$ cat src/rtl/shadow_compare_counter.sv
// shadow_compare_counter: multi-channel timer whose period, compare and mode shadows reload only at the period boundary.
// Define SHADOW_COUNTER_UPDOWN_EN to build the up-down (triangle) mode and the i_updown_mode port.
module shadow_compare_counter #(
    parameter int BIT_WIDTH = 32,
    parameter int CHANNELS  = 4
) (
    input  logic                          i_clock,
    input  logic                          i_reset,
    input  logic                          i_enable,
    input  logic [BIT_WIDTH-1:0]          i_period_value,
    input  logic [CHANNELS*BIT_WIDTH-1:0] i_compare_values,
`ifdef SHADOW_COUNTER_UPDOWN_EN
    input  logic                          i_updown_mode,
`endif
    output logic [BIT_WIDTH-1:0]          o_counter_value,
    output logic                          o_counter_overflow,
    output logic                          o_counter_underflow,
    output logic [CHANNELS-1:0]           o_compare_out
);
    logic [BIT_WIDTH-1:0]          r_count;
    logic [BIT_WIDTH-1:0]          r_period;
    logic [CHANNELS*BIT_WIDTH-1:0] r_compare;
    logic                          r_load_pending;
    logic                          r_overflow;
    logic [BIT_WIDTH-1:0]          w_term;
    logic [BIT_WIDTH-1:0]          w_next_count;
    logic                          w_next_overflow;
    logic                          w_reload;
`ifdef SHADOW_COUNTER_UPDOWN_EN
    typedef enum logic {UP, DOWN} dir_t;
    dir_t                          r_dir;
    dir_t                          w_next_dir;
    logic                          r_mode;
    logic                          r_underflow;
    logic                          w_next_underflow;
    logic [BIT_WIDTH-1:0]          w_new_term;
    assign w_new_term = i_period_value - 1'b1;
`endif
    assign w_term = r_period - 1'b1;
    always_comb begin
        w_next_count    = r_count;
        w_next_overflow = 1'b0;
        w_reload        = r_load_pending;
`ifdef SHADOW_COUNTER_UPDOWN_EN
        w_next_underflow = 1'b0;
        w_next_dir       = r_dir;
`endif
        if (!r_load_pending && i_enable) begin
`ifdef SHADOW_COUNTER_UPDOWN_EN
            // A terminal of 0 degenerates to up mode regardless of the mode shadow
            if (r_mode && w_term != '0) begin
                if (r_dir == UP) begin
                    w_next_overflow = (r_count == w_term);
                    w_next_count    = (r_count == w_term) ? w_term - 1'b1 : r_count + 1'b1;
                    w_next_dir      = (r_count == w_term) ? DOWN : UP;
                end else begin
                    w_next_underflow = (r_count == '0);
                    w_reload         = (r_count == '0);
                    w_next_count     = (r_count != '0) ? r_count - 1'b1 : (w_new_term == '0) ? '0 : BIT_WIDTH'(1);
                    w_next_dir       = (r_count == '0) ? UP : DOWN;
                end
            end else begin
                w_next_dir = UP;
`else
            begin
`endif
                w_next_overflow = (r_count == w_term);
                w_reload        = (r_count == w_term);
                w_next_count    = (r_count == w_term) ? '0 : r_count + 1'b1;
            end
        end
    end
    always_ff @(posedge i_clock or posedge i_reset) begin
        if (i_reset) begin
            r_count        <= '0;
            r_overflow     <= 1'b0;
            r_period       <= '0;
            r_compare      <= '0;
            r_load_pending <= 1'b1;
        end else begin
            r_count        <= w_next_count;
            r_overflow     <= w_next_overflow;
            r_load_pending <= 1'b0;
            if (w_reload) begin
                r_period  <= i_period_value;
                r_compare <= i_compare_values;
            end
        end
    end
`ifdef SHADOW_COUNTER_UPDOWN_EN
    always_ff @(posedge i_clock or posedge i_reset) begin
        if (i_reset) begin
            r_dir       <= UP;
            r_mode      <= 1'b0;
            r_underflow <= 1'b0;
        end else begin
            r_dir       <= w_next_dir;
            r_underflow <= w_next_underflow;
            if (w_reload)
                r_mode <= i_updown_mode;
        end
    end
    assign o_counter_underflow = r_underflow;
`else
    assign o_counter_underflow = 1'b0;
`endif
    for (genvar c = 0; c < CHANNELS; c++) begin : g_cmp
        assign o_compare_out[c] = r_count < r_compare[c*BIT_WIDTH +: BIT_WIDTH];
    end
    assign o_counter_value    = r_count;
    assign o_counter_overflow = r_overflow;
endmodule

$ cat config.mk
export PLATFORM = asap7
export DESIGN_NAME = shadow_compare_counter
export DESIGN_NICKNAME = d
export VERILOG_FILES = /design/src/rtl/shadow_compare_counter.sv
export SDC_FILE = /design/constraint.sdc
export NUM_CORES = 1
export LEC_CHECK = 0
export BUFFER_PORTS_ARGS = -buffer_cell BUFx4_ASAP7_75t_R
export CORE_MARGIN = 1
export CORE_UTILIZATION = 56
export CORNER = BC
export DETAILED_ROUTE_END_ITERATION = 10
export GPL_ROUTABILITY_DRIVEN = 0
export PLACE_DENSITY = 0.79
export SLEW_MARGIN = 20
export SYNTH_ARGS = -nofsm -noshare
export SYNTH_HDL_FRONTEND = slang
export SYNTH_SLANG_ARGS = --single-unit
export TNS_END_PERCENT = 30
$ cat constraint.sdc
# times in ps, capacitances in fF
create_clock -name i_clock -period 1486 [get_ports i_clock]
set_input_delay 148.6 -clock i_clock [delete_from_list [all_inputs] [get_ports i_clock]]
set_output_delay 148.6 -clock i_clock [all_outputs]
set_load 2 [all_outputs]
==> impl_metrics.sql, run 1 <==
INSERT INTO impl_metrics (metric_group, metric, value, unit) VALUES
('clock_tree', 'h-tree-depth', '4', ''),
('sta', 'timing.max_slew.rel_slack', '0.151', ''),
('critical_path', 'crit_slowest_cell', 'OAI21x1_ASAP7_75t_R', ''),
('clock_tree', 'post_cts_resized', '0', ''),
('sta', 'period_utilization_post_route', '0.368', ''),
('sta', 'report.final.hold_viol_count', '0', ''),
('critical_path', 'worstSetupEndpointType', 'flip-flop', ''),
('clock_tree', 'cts.reportedPaths.clkPinSlew', '15', 'ps'),
('clock_tree', 'tritoncts.num_buffers', '17', ''),
('synth', 'yosys_warnings', '1', ''),
('critical_path', 'path_cells', 'AND4x1 > AND3x1 > AND5x1 > XNOR2x2 > OR5x1 > OR5x2 > OAI21x1 > BUFx3 > AO21x1', ''),
('power', 'leakage', '113', 'nW'),
('floorplanning', 'core-area', '331', 'sq um'),
('drt', 'drtAntennaViolNets', '0', ''),
('floorplanning', 'rows', '67', ''),
('critical_path', 'critPathLaunchType', 'flip-flop', ''),
('grt', 'first_global_vias', '13200', ''),
('drt', 'route.final.wire_length', '4600', 'um'),
('floorplanning', 'chipHeight', '20.4', 'um'),
('sta', 'finalCriticalPeriod', '547', 'ps'),
('critical_path', 'timing.critical_path.arrival', '598', 'ps'),
('synth', 'syn_area', '189', 'sq um'),
('hold_path', 'min-delay-path-class', 'reg2reg', ''),
('grt', 'grt.overflow.total', '0', ''),
('floorplanning', 'die-width', '20.4', 'um'),
('sta', 'max_freq', '1830', 'MHz'),
('power', 'irDropWorstVdd', '0.00104', 'V'),
('synth', 'postSynthRegisterBits', '194', ''),
('drt', 'routed-via-count', '14800', ''),
('power', 'total_power', '0.000565', 'W'),
('clock_tree', 'clk_root_buffer_cell', 'BUFx4_ASAP7_75t_R', ''),
('synth', 'portion_of_the_post_synthesis_area_used_by_sequential_elements', '0.389', ''),
('power', 'pwr_density_cell', '2580', 'mW/mm^2'),
('status', 'status', 'complete, no violations', ''),
('placement', 'portBuffers', '199', ''),
('final_layout', 'nets', '1839', ''),
('drt', 'wl_per_cell', '2.52', 'um'),
('hold_path', 'hold-path-cell-count', '2', ''),
('final_layout', 'growth_of_design_area_from_synthesis_to_finish', '16.0', '%'),
('sta', 'timing_worst_slew_pin_value', '272', 'ps'),
('sta', 'finClkSkew', '5.43', 'ps'),
('sta', 'setup_violations', '0', ''),
('floorplanning', 'boundaryPins', '201', ''),
('clock_tree', 'clk-insertion-delay-late', '66', 'ps'),
('clock_tree', 'post-cts-setup-buffers', '0', ''),
('placement', 'hpwl', '3230', 'um'),
('job', 'max_cap_viol_count', '0', ''),
('synth', 'post_synth_top_flop', 'DFFASRHQNx1_ASAP7_75t_R', ''),
('clock_tree', 'numClockSinks', '194', ''),
('final_layout', 'layout-drive-gt1-share', '0.374', ''),
('synth', 'number_of_cells_produced_by_synthesis', '1373', ''),
('final_layout', 'antenna-diode-count', '0', ''),
('clock_tree', 'hold_buffers', '0', ''),
('grt', 'total_global_route_track_usage', '0.134', ''),
('grt', 'grt_pass1_wl', '7040', 'um'),
('clock_tree', 'tritoncts_clock_tree', 'done', ''),
('critical_path', 'worst_setup_path_category', 'reg2reg', ''),
('critical_path', 'reg2reg_slack', '939', 'ps'),
('critical_path', 'worst_r2r_path_depth', '9', ''),
('critical_path', 'worst_path_largest_cell_delay', '89', 'ps'),
('synth', 'yosysUniqueCellTypes', '40', ''),
('critical_path', 'cp_max_fo', '71', ''),
('sta', 'finalSetupTns', '0', 'ps'),
('floorplanning', 'floorplan.die_area', '415', 'sq um'),
('drt', 'dr.pass1.iters', '4', ''),
('placement', 'detailedPlace.worstSlack', '969', 'ps'),
('drt', 'remaining_routing_drc_violations', '0', ''),
('drt', 'drtIter0Drc', '511', ''),
('grt', 'largest_net_degree_at_the_start_of_global_routing', '162', ''),
('floorplanning', 'floorplan.initialDensity', '0.571', ''),
('sta', 'setup_repair_after_global_routing_missed_its_margin', 'no', ''),
('sta', 'slew_viol_final', '0', ''),
('critical_path', 'cp_data_required_time', '1536', 'ps'),
('clock_tree', 'clock_path_buffers', '2', ''),
('sta', 'layout_setup_ws', '939', 'ps'),
('drt', 'vias_per_cell', '8.10', ''),
('synth', 'asyncSetResetFlopFracSynth', '1.00', ''),
('synth', 'syn_area_per_cell', '0.138', 'sq um');
-- report_power, final --
| part | total [W] | switching (W) | internal (W) |
|---|---|---|---|
| clock network | 0.000166 | 0.0000770 | 0.0000886 |
| logic | 0.000187 | 0.0000802 | 0.000107 |
| registers | 0.000213 | 0.0000340 | 0.000179 |
-- area by class of cell --
cell class                 instances  area, sq um
clock buffer                      22         4.48
clock inverter                    10        0.846
fill                            1744          112
inverter                         207         9.10
multi-input combinational        852         97.5
sequential                       194         73.5
tap                              134         3.91
tie                              196         8.57
timing repair buffer             208         21.4
-- synthesized netlist by cell type (2+ instances only) --
cell type                number  share of area
AO221x1_ASAP7_75t_R          29          0.022
OAI21x1_ASAP7_75t_R          11         0.0068
AOI221x1_ASAP7_75t_R          5         0.0054
AO32x1_ASAP7_75t_R            3         0.0019
AO21x1_ASAP7_75t_R          185          0.086
OR2x2_ASAP7_75t_R            10         0.0046
XOR2x2_ASAP7_75t_R           21          0.018
DFFASRHQNx1_ASAP7_75t_R     194           0.39
AND5x1_ASAP7_75t_R            9         0.0056
INVx1_ASAP7_75t_R           206          0.048
OA31x2_ASAP7_75t_R            3         0.0035
OR4x1_ASAP7_75t_R             6         0.0032
AOI22x1_ASAP7_75t_R          15          0.012
AND2x2_ASAP7_75t_R           45          0.021
NAND2x1_ASAP7_75t_R          44          0.020
NOR2x1_ASAP7_75t_R            7         0.0032
AND4x1_ASAP7_75t_R           27          0.015
OA21x2_ASAP7_75t_R            4         0.0022
AOI211x1_ASAP7_75t_R          4         0.0037
AO22x1_ASAP7_75t_R           31          0.022
AOI21x1_ASAP7_75t_R          17          0.010
BUFx2_ASAP7_75t_R           102          0.039
OR5x1_ASAP7_75t_R            13         0.0080
OA211x2_ASAP7_75t_R         198           0.12
BUFx3_ASAP7_75t_R            13         0.0060
OR3x1_ASAP7_75t_R            16         0.0074
NAND3x1_ASAP7_75t_R           7         0.0059
BUFx6f_ASAP7_75t_R            3         0.0023
AO31x2_ASAP7_75t_R            7         0.0086
AND3x1_ASAP7_75t_R           33          0.015
XNOR2x2_ASAP7_75t_R          69          0.059
XNOR2x1_ASAP7_75t_R           2         0.0019
MAJx2_ASAP7_75t_R            27          0.019
-- placed cells by master (no fill, tap or decap), types with 6 or more instances in the layout --
| cell | instances |
|---|---|
| NOR2x1_ASAP7_75t_R | 7 |
| BUFx4_ASAP7_75t_R | 200 |
| AOI21x1_ASAP7_75t_R | 17 |
| AO21x1_ASAP7_75t_R | 185 |
| BUFx10_ASAP7_75t_R | 16 |
| AO221x1_ASAP7_75t_R | 29 |
| NAND3x1_ASAP7_75t_R | 7 |
| OA211x2_ASAP7_75t_R | 198 |
| OR2x2_ASAP7_75t_R | 10 |
| DFFASRHQNx1_ASAP7_75t_R | 194 |
| OR4x1_ASAP7_75t_R | 6 |
| AND5x1_ASAP7_75t_R | 9 |
| BUFx3_ASAP7_75t_R | 6 |
| XNOR2x2_ASAP7_75t_R | 69 |
| AO22x1_ASAP7_75t_R | 31 |
| XOR2x2_ASAP7_75t_R | 21 |
| OAI21x1_ASAP7_75t_R | 11 |
| AND4x1_ASAP7_75t_R | 27 |
| NAND2x1_ASAP7_75t_R | 43 |
| TIEHIx1_ASAP7_75t_R | 194 |
| OR3x1_ASAP7_75t_R | 16 |
| AND2x2_ASAP7_75t_R | 45 |
| OR5x1_ASAP7_75t_R | 12 |
| AOI22x1_ASAP7_75t_R | 15 |
| AND3x1_ASAP7_75t_R | 33 |
| INVx3_ASAP7_75t_R | 6 |
| INVx1_ASAP7_75t_R | 205 |
| AO31x2_ASAP7_75t_R | 7 |
| MAJx2_ASAP7_75t_R | 27 |
-- routing by layer --
metal	wire length (um)	vias to the layer above	global-route usage
M1	-	5280	-
M7	0	-	0
M3	2310	1241	0.276
M6	0	0	0
M2	1520	8108	0.312
M4	640	131	0.0326
M5	129	2	0.0316
-- critical path, delay by kind of cell, from the launching register on --
kind / cells / cell delay (ps)
DFF: 1 / 57
buffers and inverters: 1 / 59
xor gates and xnor gates: 1 / 26
AOI/OAI and AO/OA: 2 / 118
and+or+nand+nor: 5 / 202
-- state kept, by name, summed over array words and instances (netlist names) --
name / cells
r_period: 32
o_counter_overflow: 1
o_counter_value: 32
r_load_pending: 1
r_compare: 128
-- logic make-up (layout without fill, tap and decap cells) --
| group | after synthesis | in the layout | synth area share |
|---|---|---|---|
| buffers and inverters | 325 | 447 | 0.0956 |
| adders and majority gates | 27 | 27 | 0.0187 |
| and+or+nand+nor | 219 | 219 | 0.111 |
| AOI/OAI and AO/OA | 514 | 514 | 0.307 |
| DFF | 194 | 194 | 0.389 |
| xor gates and xnor gates | 92 | 92 | 0.0782 |
| other | 2 | 196 | 0.000463 |
-- worst paths after layout --
check / start / end
max in group asynchronous: i_reset / r_load_pending
setup reg to reg: r_period[1] / r_compare[98]
hold / removal: o_counter_value[24] / o_counter_value[24]
min in group asynchronous: i_reset / r_compare[51]
setup / recovery: r_period[1] / r_compare[98]
hold reg to reg: o_counter_value[24] / o_counter_value[24]
-- stage by stage --
stage,hold WS (ps),std cells,utilization,cell area (sq um)
after floorplan,52.9,1567,-,198
after global placement,55.9,1790,0.645,214
after detailed placement,56.3,1790,0.645,214
after CTS,56.4,1822,0.661,219
after global routing,58.8,1823,0.662,219
final,56.8,1823,0.662,219
(Power assumes the default switching activity.)
==> inputs of run 2 (changes only) <==
--- a/config.mk
+++ b/config.mk
@@ -5,6 +5,7 @@
 export SDC_FILE = /design/constraint.sdc
 export NUM_CORES = 1
 export LEC_CHECK = 0
+export ABC_AREA = 1
 export BUFFER_PORTS_ARGS = -buffer_cell BUFx4_ASAP7_75t_R
 export CORE_MARGIN = 1
 export CORE_UTILIZATION = 56
==> constraint.sdc (replaced) <==
# times in ps, capacitances in fF
create_clock -name i_clock -period 570 [get_ports i_clock]
set_input_delay 57 -clock i_clock [delete_from_list [all_inputs] [get_ports i_clock]]
set_output_delay 57 -clock i_clock [all_outputs]
set_load 2 [all_outputs]
==> run 2 against run 1 <==
Critical path depth grew 1. Count of clock-buffer cells in the layout shrank 2. Critical endpoint is now o_compare_out[0]. Global-route usage shrank 1.1 points. Via count grew 1.1%. Synthesized cell count grew 23%. Largest cell class unchanged. Largest power group unchanged. Final cell count grew 20%.
==> impl_metrics.sql, run 2 <==
INSERT INTO impl_metrics (metric_group, metric, value, unit) VALUES
('final_layout', 'layout-drive-gt1-share', '0.187', ''),
('grt', 'grt.overflow.total', '0', ''),
('power', 'pwr-share-clk', '0.291', ''),
('sta', 'timing_worst_slew_pin_value', '194', 'ps'),
('synth', 'yosys.area.top_type_share', '0.351', ''),
('hold_path', 'whs_endpoint', 'r_compare[84]', ''),
('sta', 'max_freq', '2410', 'MHz'),
('power', 'leakage', '134', 'nW'),
('floorplanning', 'chipHeight', '21.3', 'um'),
('synth', 'portion_of_the_post_synthesis_area_used_by_sequential_elements', '0.351', ''),
('drt', 'drtIter0Drc', '281', ''),
('synth', 'yosys_warnings', '1', ''),
('floorplanning', 'die-width', '21.3', 'um'),
('drt', 'routed-wl-m4', '434', 'um'),
('job', 'max_cap_viol_count', '0', ''),
('critical_path', 'worst_setup_path_category', 'reg2out', ''),
('synth', 'syn_area', '209', 'sq um'),
('drt', 'wl_per_cell', '2.08', 'um'),
('critical_path', 'origin_of_the_critical_flop_to_flop_path', 'r_period[1]', ''),
('clock_tree', 'hold_buffers', '0', ''),
('sta', 'holdWs', '4.82', 'ps'),
('critical_path', 'worst_r2r_path_depth', '16', ''),
('clock_tree', 'cts.reportedPaths.clkPinSlew', '20', 'ps'),
('synth', 'post_synth_top_flop', 'DFFASRHQNx1_ASAP7_75t_R', ''),
('sta', 'setup_violations', '0', ''),
('final_layout', 'final_cell_mix', 'NAND2x1_ASAP7_75t_R (624), INVx1_ASAP7_75t_R (264), BUFx4_ASAP7_75t_R (200)', ''),
('synth', 'syn_area_per_cell', '0.124', 'sq um'),
('power', 'power.switching', '0.000535', 'W'),
('sta', 'report.final.hold_viol_count', '0', ''),
('grt', 'first_global_vias', '14000', ''),
('critical_path', 'cp_data_required_time', '513', 'ps'),
('drt', 'wl_m3', '2380', 'um'),
('clock_tree', 'clock_path_buffers', '2', ''),
('status', 'status', 'complete, no violations', ''),
('final_layout', 'nFillCells', '2031', ''),
('sta', 'period_utilization_post_route', '0.727', ''),
('sta', 'finalCriticalPeriod', '414', 'ps'),
('sta', 'finalSetupTns', '0', 'ps'),
('power', 'irDropWorstVdd', '0.00251', 'V'),
('synth', 'asyncSetResetFlopFracSynth', '1.00', ''),
('drt', 'vias_per_cell', '6.80', ''),
('drt', 'routed-via-count', '14900', ''),
('final_layout', 'nets', '2203', ''),
('sta', 'finClkSkew', '5.14', 'ps'),
('grt', 'grt_pass1_wl', '7100', 'um'),
('power', 'seq_power_share', '0.367', ''),
('synth', 'number_of_cells_produced_by_synthesis', '1692', ''),
('drt', 'drtAntennaViolNets', '0', ''),
('final_layout', 'mostFrequentLayoutCell', 'NAND2x1_ASAP7_75t_R', ''),
('critical_path', 'reg2reg_slack', '156', 'ps'),
('critical_path', 'worst_r2r_endpoint', 'r_compare[39]', ''),
('final_layout', 'growth_of_design_area_from_synthesis_to_finish', '15.7', '%'),
('final_layout', 'combined_flip_flop_and_latch_cell_area', '73.5', 'sq um'),
('hold_path', 'min_from', 'i_compare_values[84]', ''),
('floorplanning', 'core-area', '370', 'sq um'),
('drt', 'route.final.wire_length', '4560', 'um'),
('grt', 'largest_net_degree_at_the_start_of_global_routing', '99', ''),
('final_layout', 'largest_register_ff_count', '128', ''),
('clock_tree', 'h-tree-depth', '4', ''),
('synth', 'yosysUniqueCellTypes', '36', ''),
('floorplanning', 'floorplan.die_area', '455', 'sq um'),
('drt', 'top_signal_layer_used', 'M5', ''),
('power', 'total_power', '0.00143', 'W'),
('floorplanning', 'rows', '71', ''),
('clock_tree', 'post_cts_resized', '0', ''),
('floorplanning', 'floorplan.initialDensity', '0.567', ''),
('drt', 'm2_wl', '1590', 'um'),
('critical_path', 'cp_max_fo', '11', ''),
('synth', 'netlist_top_cells_area', 'DFFASRHQNx1_ASAP7_75t_R (35%), NAND2x1_ASAP7_75t_R (26%), INVx1_ASAP7_75t_R (5.5%)', ''),
('placement', 'portBuffers', '199', ''),
('critical_path', 'critPathLaunchType', 'flip-flop', ''),
('synth', 'synth_most_common_cell', 'NAND2x1_ASAP7_75t_R', ''),
('clock_tree', 'clk-insertion-delay-late', '67', 'ps'),
('drt', 'dr.pass1.iters', '4', ''),
('sta', 'setup_repair_after_global_routing_missed_its_margin', 'no', ''),
('clock_tree', 'post-cts-setup-buffers', '0', ''),
('placement', 'hpwl', '3520', 'um'),
('grt', 'total_global_route_track_usage', '0.122', ''),
('sta', 'slew_viol_final', '0', ''),
('sta', 'timing.max_slew.rel_slack', '0.392', ''),
('power', 'pwr_density_cell', '5890', 'mW/mm^2'),
('synth', 'postSynthRegisterBits', '194', ''),
('power', 'swShare', '0.375', ''),
('power', 'relative_contribution_of_combinational_cells_to_total_power', '0.342', ''),
('critical_path', 'timing.critical_path.arrival', '357', 'ps'),
('drt', 'remaining_routing_drc_violations', '0', ''),
('final_layout', 'multi_input_area', '118', 'sq um'),
('clock_tree', 'tritoncts_clock_tree', 'done', ''),
('synth', 'yosys.area.top_type', 'DFFASRHQNx1_ASAP7_75t_R', ''),
('clock_tree', 'numClockSinks', '194', ''),
('critical_path', 'worstSetupEndpointType', 'output port', ''),
('final_layout', 'largest_register', 'r_compare', ''),
('hold_path', 'hold-path-cell-count', '3', ''),
('synth', 'synth_common_cells', 'NAND2x1_ASAP7_75t_R (624), INVx1_ASAP7_75t_R (265), DFFASRHQNx1_ASAP7_75t_R (194)', ''),
('power', 'internal_power', '0.000893', 'W'),
('clock_tree', 'tritoncts.num_buffers', '17', ''),
('final_layout', 'antenna-diode-count', '0', ''),
('clock_tree', 'clk_root_buffer_cell', 'BUFx4_ASAP7_75t_R', ''),
('hold_path', 'min-delay-path-class', 'in2reg', ''),
('floorplanning', 'boundaryPins', '201', '');
run 2: how the worst max path moves through the flow:
stage,startpoint,endpoint,cells after the start
2_1_floorplan,i_reset,r_load_pending,1
3_3_place_gp,r_period[1],r_compare[98],16
3_5_place_dp,r_period[1],r_compare[6],16
4_1_cts,o_counter_value[30],o_compare_out[0],10
5_1_grt,o_counter_value[30],o_compare_out[0],10
6_report,o_counter_value[30],o_compare_out[0],10
run 2: metrics by stage:
stage | instance area (sq um) | instances | utilization | worst slack (ps)
global placement | 237 | 2163 | 0.641 | 184
CTS | 242 | 2195 | 0.656 | 155
detailed placement | 237 | 2163 | 0.641 | 178
global route | 242 | 2195 | 0.656 | 145
finish | 242 | 2195 | 0.656 | 156
floorplan | 218 | 1886 | - | 10.6
run 2: cells by family (layout without fill, tap and decap cells):
family,Yosys count,after routing,share of synthesized area
AOI/OAI and AO/OA,177,177,0.101
adders and majority gates,11,11,0.00689
DFF,194,194,0.351
buffers and inverters,338,505,0.0867
xor gates and xnor gates,81,81,0.0620
other,2,196,0.000418
and+or+nand+nor,889,889,0.392
run 2: power groups by stage:
stage | Sequential, W | Combinational (W) | Clock (W)
after global routing | 0.000527 | 0.000511 | 0.000435
after CTS | 0.000524 | 0.000488 | 0.000419
after detailed placement | 0.000532 | 0.000486 | 0
final | 0.000524 | 0.000489 | 0.000416
after global placement | 0.000532 | 0.000483 | 0
after floorplan | 0.000508 | 0.000415 | 0
run 2: critical path: stages (launching register included):
cell,delay (ps)
DFFASRHQNx1_ASAP7_75t_R,82
INVx1_ASAP7_75t_R,47
NAND2x1_ASAP7_75t_R,22
AND3x1_ASAP7_75t_R,22
OA21x2_ASAP7_75t_R,18
AND2x2_ASAP7_75t_R,17
INVx1_ASAP7_75t_R,6
OR4x1_ASAP7_75t_R,31
OAI21x1_ASAP7_75t_R,15
AOI21x1_ASAP7_75t_R,9
BUFx4_ASAP7_75t_R,21
run 2: area by class of cell:
| type | instances | area share |
|---|---|---|
| clock inverters | 12 | 0.00650 |
| multi-input cells | 1158 | 0.485 |
| repair buffers | 208 | 0.0880 |
| tie cells | 196 | 0.0354 |
| flip-flops and latches | 194 | 0.303 |
| inverters | 265 | 0.0479 |
| clock buffers | 20 | 0.0163 |
| well taps | 142 | 0.0171 |
run 2: routing by layer:
layer,track usage,vias to the layer above
M1,-,5694
M2,0.265,8178
M3,0.266,920
M4,0.0320,132
M5,0.0313,0
M6,0,0
M7,0,-
==> inputs of run 3 (changes only) <==
--- a/config.mk
+++ b/config.mk
@@ -5,10 +5,10 @@
 export SDC_FILE = /design/constraint.sdc
 export NUM_CORES = 1
 export LEC_CHECK = 0
-export ABC_AREA = 1
+export ABC_AREA = 0
 export BUFFER_PORTS_ARGS = -buffer_cell BUFx4_ASAP7_75t_R
 export CORE_MARGIN = 1
-export CORE_UTILIZATION = 56
+export CORE_UTILIZATION = 53
 export CORNER = BC
 export DETAILED_ROUTE_END_ITERATION = 10
 export GPL_ROUTABILITY_DRIVEN = 0
==> constraint.sdc (replaced) <==
# times in ps, capacitances in fF
create_clock -name i_clock -period 350 [get_ports i_clock]
set_input_delay 35 -clock i_clock [delete_from_list [all_inputs] [get_ports i_clock]]
set_output_delay 35 -clock i_clock [all_outputs]
set_load 2 [all_outputs]
==> run 3 against run 2 <==
The flow now finishes with violations (negative setup slack). Global-route usage is 2.1 points higher. Count of clock-buffer cells in the layout is 2 higher. Final cell count is 3.4% higher. Sequential share of layout area is 1.7 points lower. Sequential power is 59% higher. Non-clock buffer count is 441 higher. Die area is 4.2% lower. Critical path depth is 1 lower.
==> impl_metrics.sql, run 3 (synthesis results as in run 1) <==
INSERT INTO impl_metrics (metric_group, metric, value, unit) VALUES
('power', 'pwr_density_cell', '9850', 'mW/mm^2'),
('critical_path', 'crit_slowest_cell', 'DFFASRHQNx1_ASAP7_75t_R', ''),
('power', 'relative_contribution_of_combinational_cells_to_total_power', '0.410', ''),
('sta', 'slew_viol_final', '0', ''),
('final_layout', 'nets', '2281', ''),
('placement', 'dpl_cell_area', '223', 'sq um'),
('sta', 'setup_repair_after_global_routing_missed_its_margin', 'yes', ''),
('grt', 'use_m4', '0.0334', ''),
('placement', 'detailedPlace.worstSlack', '-3.22', 'ps'),
('clock_tree', 'clk_root_buffer_cell', 'BUFx4_ASAP7_75t_R', ''),
('clock_tree', 'h-tree-depth', '4', ''),
('critical_path', 'origin_of_the_critical_flop_to_flop_path', 'r_period[10]', ''),
('placement', 'hpwl', '3570', 'um'),
('final_layout', 'antenna-diode-count', '0', ''),
('clock_tree', 'clk-insertion-delay-late', '66', 'ps'),
('sta', 'finClkSkew', '5.51', 'ps'),
('final_layout', 'nFillCells', '1540', ''),
('clock_tree', 'tritoncts.num_buffers', '17', ''),
('critical_path', 'reg2reg_slack', '-0.5', 'ps'),
('final_layout', 'final_cell_mix', 'BUFx2_ASAP7_75t_R (325), OA211x2_ASAP7_75t_R (198), INVx1_ASAP7_75t_R (197)', ''),
('drt', 'routed-via-count', '17300', ''),
('critical_path', 'path_cells', 'XNOR2x2 > OA211x2 > OA211x2 > AO221x1 > AO21x1 > AO31x2 > AO221x1 > AOI221x1 > BUFx4f', ''),
('critical_path', 'worst_r2r_endpoint', 'r_compare[28]', ''),
('critical_path', 'critPathLaunchType', 'flip-flop', ''),
('critical_path', 'cp_max_fo', '4', ''),
('critical_path', 'timing.critical_path.arrival', '322', 'ps'),
('placement', 'portBuffers', '199', ''),
('status', 'failed_checks', 'negative setup slack', ''),
('grt', 'grt_util_m2', '0.314', ''),
('grt', 'gr-usage-m3', '0.316', ''),
('clock_tree', 'tritoncts_clock_tree', 'done', ''),
('power', 'swShare', '0.342', ''),
('clock_tree', 'numClockSinks', '194', ''),
('clock_tree', 'clock_path_buffers', '2', ''),
('sta', 'finalCriticalPeriod', '357', 'ps'),
('floorplanning', 'chipHeight', '20.9', 'um'),
('critical_path', 'worst_setup_path_startpoint', 'o_counter_value[23]', ''),
('hold_path', 'whs_endpoint', 'r_compare[113]', ''),
('power', 'leakage', '142', 'nW'),
('power', 'pwr-share-clk', '0.261', ''),
('grt', 'grt_pass1_wl', '8060', 'um'),
('critical_path', 'worst_r2r_path_depth', '10', ''),
('hold_path', 'min_from', 'i_compare_values[113]', ''),
('final_layout', 'multi_input_area', '98.4', 'sq um'),
('job', 'max_cap_viol_count', '0', ''),
('floorplanning', 'die-width', '20.9', 'um'),
('power', 'internal_power', '0.00166', 'W'),
('sta', 'report.final.hold_viol_count', '0', ''),
('grt', 'first_global_vias', '15800', ''),
('final_layout', 'layout.cells.non_filler', '2269', ''),
('sta', 'setup_violations', '8', ''),
('final_layout', 'layout-drive-gt1-share', '0.511', ''),
('sta', 'timing_worst_slew_pin_value', '238', 'ps'),
('final_layout', 'final_core_utilization', '0.731', ''),
('drt', 'dr.pass1.iters', '4', ''),
('critical_path', 'worst_setup_path_category', 'reg2out', ''),
('sta', 'max_freq', '2800', 'MHz'),
('power', 'power.switching', '0.000864', 'W'),
('status', 'status', 'finished with violations', ''),
('floorplanning', 'floorplan.die_area', '436', 'sq um'),
('placement', 'placedCellCount', '1882', ''),
('critical_path', 'worst-path-buf-inv', '1', ''),
('final_layout', 'combined_flip_flop_and_latch_cell_area', '73.5', 'sq um'),
('floorplanning', 'boundaryPins', '201', ''),
('drt', 'drtAntennaViolNets', '0', ''),
('sta', 'holdWs', '8.49', 'ps'),
('final_layout', 'largest_register', 'r_compare', ''),
('sta', 'layout_setup_ws', '-6.77', 'ps'),
('grt', 'largest_net_degree_at_the_start_of_global_routing', '162', ''),
('hold_path', 'min-delay-path-class', 'in2reg', ''),
('final_layout', 'stdcell_area', '257', 'sq um'),
('drt', 'route.final.wire_length', '5270', 'um'),
('critical_path', 'critical_path.top_delay_family', 'compound AO/OA/AOI/OAI gates', ''),
('sta', 'period_utilization_post_route', '1.02', ''),
('drt', 'drtIter0Drc', '531', ''),
('final_layout', 'mostFrequentLayoutCell', 'BUFx2_ASAP7_75t_R', ''),
('grt', 'grt-busiest-layer', 'M3', ''),
('power', 'irDropWorstVdd', '0.00438', 'V'),
('floorplanning', 'rows', '69', ''),
('hold_path', 'hold-path-cell-count', '4', ''),
('grt', 'grt.overflow.total', '0', ''),
('floorplanning', 'core-area', '351', 'sq um'),
('grt', 'total_global_route_track_usage', '0.144', ''),
('final_layout', 'largest_register_ff_count', '128', ''),
('floorplanning', 'floorplan.initialDensity', '0.539', ''),
('critical_path', 'cp_data_required_time', '315', 'ps'),
('sta', 'timing.max_slew.rel_slack', '0.258', ''),
('power', 'seq_power_share', '0.329', ''),
('drt', 'remaining_routing_drc_violations', '0', ''),
('clock_tree', 'cts.reportedPaths.clkPinSlew', '18', 'ps'),
('final_layout', 'growth_of_design_area_from_synthesis_to_finish', '35.7', '%'),
('drt', 'wl_per_cell', '2.32', 'um'),
('critical_path', 'worst_path_largest_cell_delay', '56', 'ps'),
('critical_path', 'worstSetupEndpointType', 'output port', ''),
('drt', 'vias_per_cell', '7.63', '');
run 3: cell count changes in the layout (fill, tap and decap cells not counted), sizes merged, moves of 24 or more:
cell	previous run	this run
NAND2	625	44
BUF	228	671
OA211	16	198
AO21	32	185
NOR2	128	7
INV	275	217
XNOR2	31	71
AND2	14	46
XOR2	50	21
NAND3	31	7
run 3: cell type report:
| cell class | instances | area share |
|---|---|---|
| inverter | 207 | 0.0361 |
| tap | 138 | 0.0157 |
| clock buffer | 22 | 0.0156 |
| clock inverter | 10 | 0.00352 |
| tie | 196 | 0.0334 |
| timing repair buffer | 649 | 0.226 |
| multi-input combinational | 853 | 0.383 |
| sequential | 194 | 0.287 |
run 3: metrics by stage:
| step | total power, W | setup TNS, ps |
|---|---|---|
| after floorplan | 0.00154 | -2022 |
| after global placement | 0.00175 | -6.28 |
| after detailed placement | 0.00176 | -89.5 |
| after CTS | 0.00249 | -19.5 |
| after global routing | 0.00258 | -198 |
| final | 0.00253 | -15.4 |
run 3: how the worst max path moves through the flow:
stage                                   to  depth (start not counted)
after floorplan               r_compare[0]                         12
after global placement       r_compare[90]                         10
after detailed placement     r_compare[47]                         10
after CTS                 o_compare_out[1]                         10
after global routing      o_compare_out[2]                          9
final                     o_compare_out[2]                          9
run 3: routing by layer:
layer | up-vias | part of all wire | wire length (um)
M3 | 1672 | 0.53 | 2780
M5 | 0 | 0.031 | 163
M4 | 176 | 0.14 | 757
M2 | 9292 | 0.30 | 1580
M7 | - | 0 | 0
M6 | 0 | 0 | 0
M1 | 6167 | - | -
run 3: worst register-to-register path, stage by stage, from the launching register on:
cell	delay, ps
DFFASRHQNx1_ASAP7_75t_R	53
AND4x1_ASAP7_75t_R	34
AND4x1_ASAP7_75t_R	28
AND5x1_ASAP7_75t_R	30
XNOR2x2_ASAP7_75t_R	25
OR5x1_ASAP7_75t_R	32
OR5x2_ASAP7_75t_R	46
BUFx6f_ASAP7_75t_R	20
BUFx6f_ASAP7_75t_R	17
OA211x2_ASAP7_75t_R	42
AO21x1_ASAP7_75t_R	18
run 3: what timing repair did:
action	CTS	global route
hold buffers	322	0
gates resized for setup	13	43
endpoints found under the hold margin	201	0
gates cloned	0	7
setup buffers	12	14
endpoints found under the setup margin	159	160
pin swaps	13	46
run 3: power groups by stage:
stage / clock network, W / logic [W] / registers, W
floorplan: 0 / 0.000708 / 0.000837
global placement: 0 / 0.000909 / 0.000842
detailed placement: 0 / 0.000919 / 0.000844
CTS: 0.000658 / 0.00100 / 0.000829
global route: 0.000680 / 0.00107 / 0.000836
finish: 0.000661 / 0.00104 / 0.000832
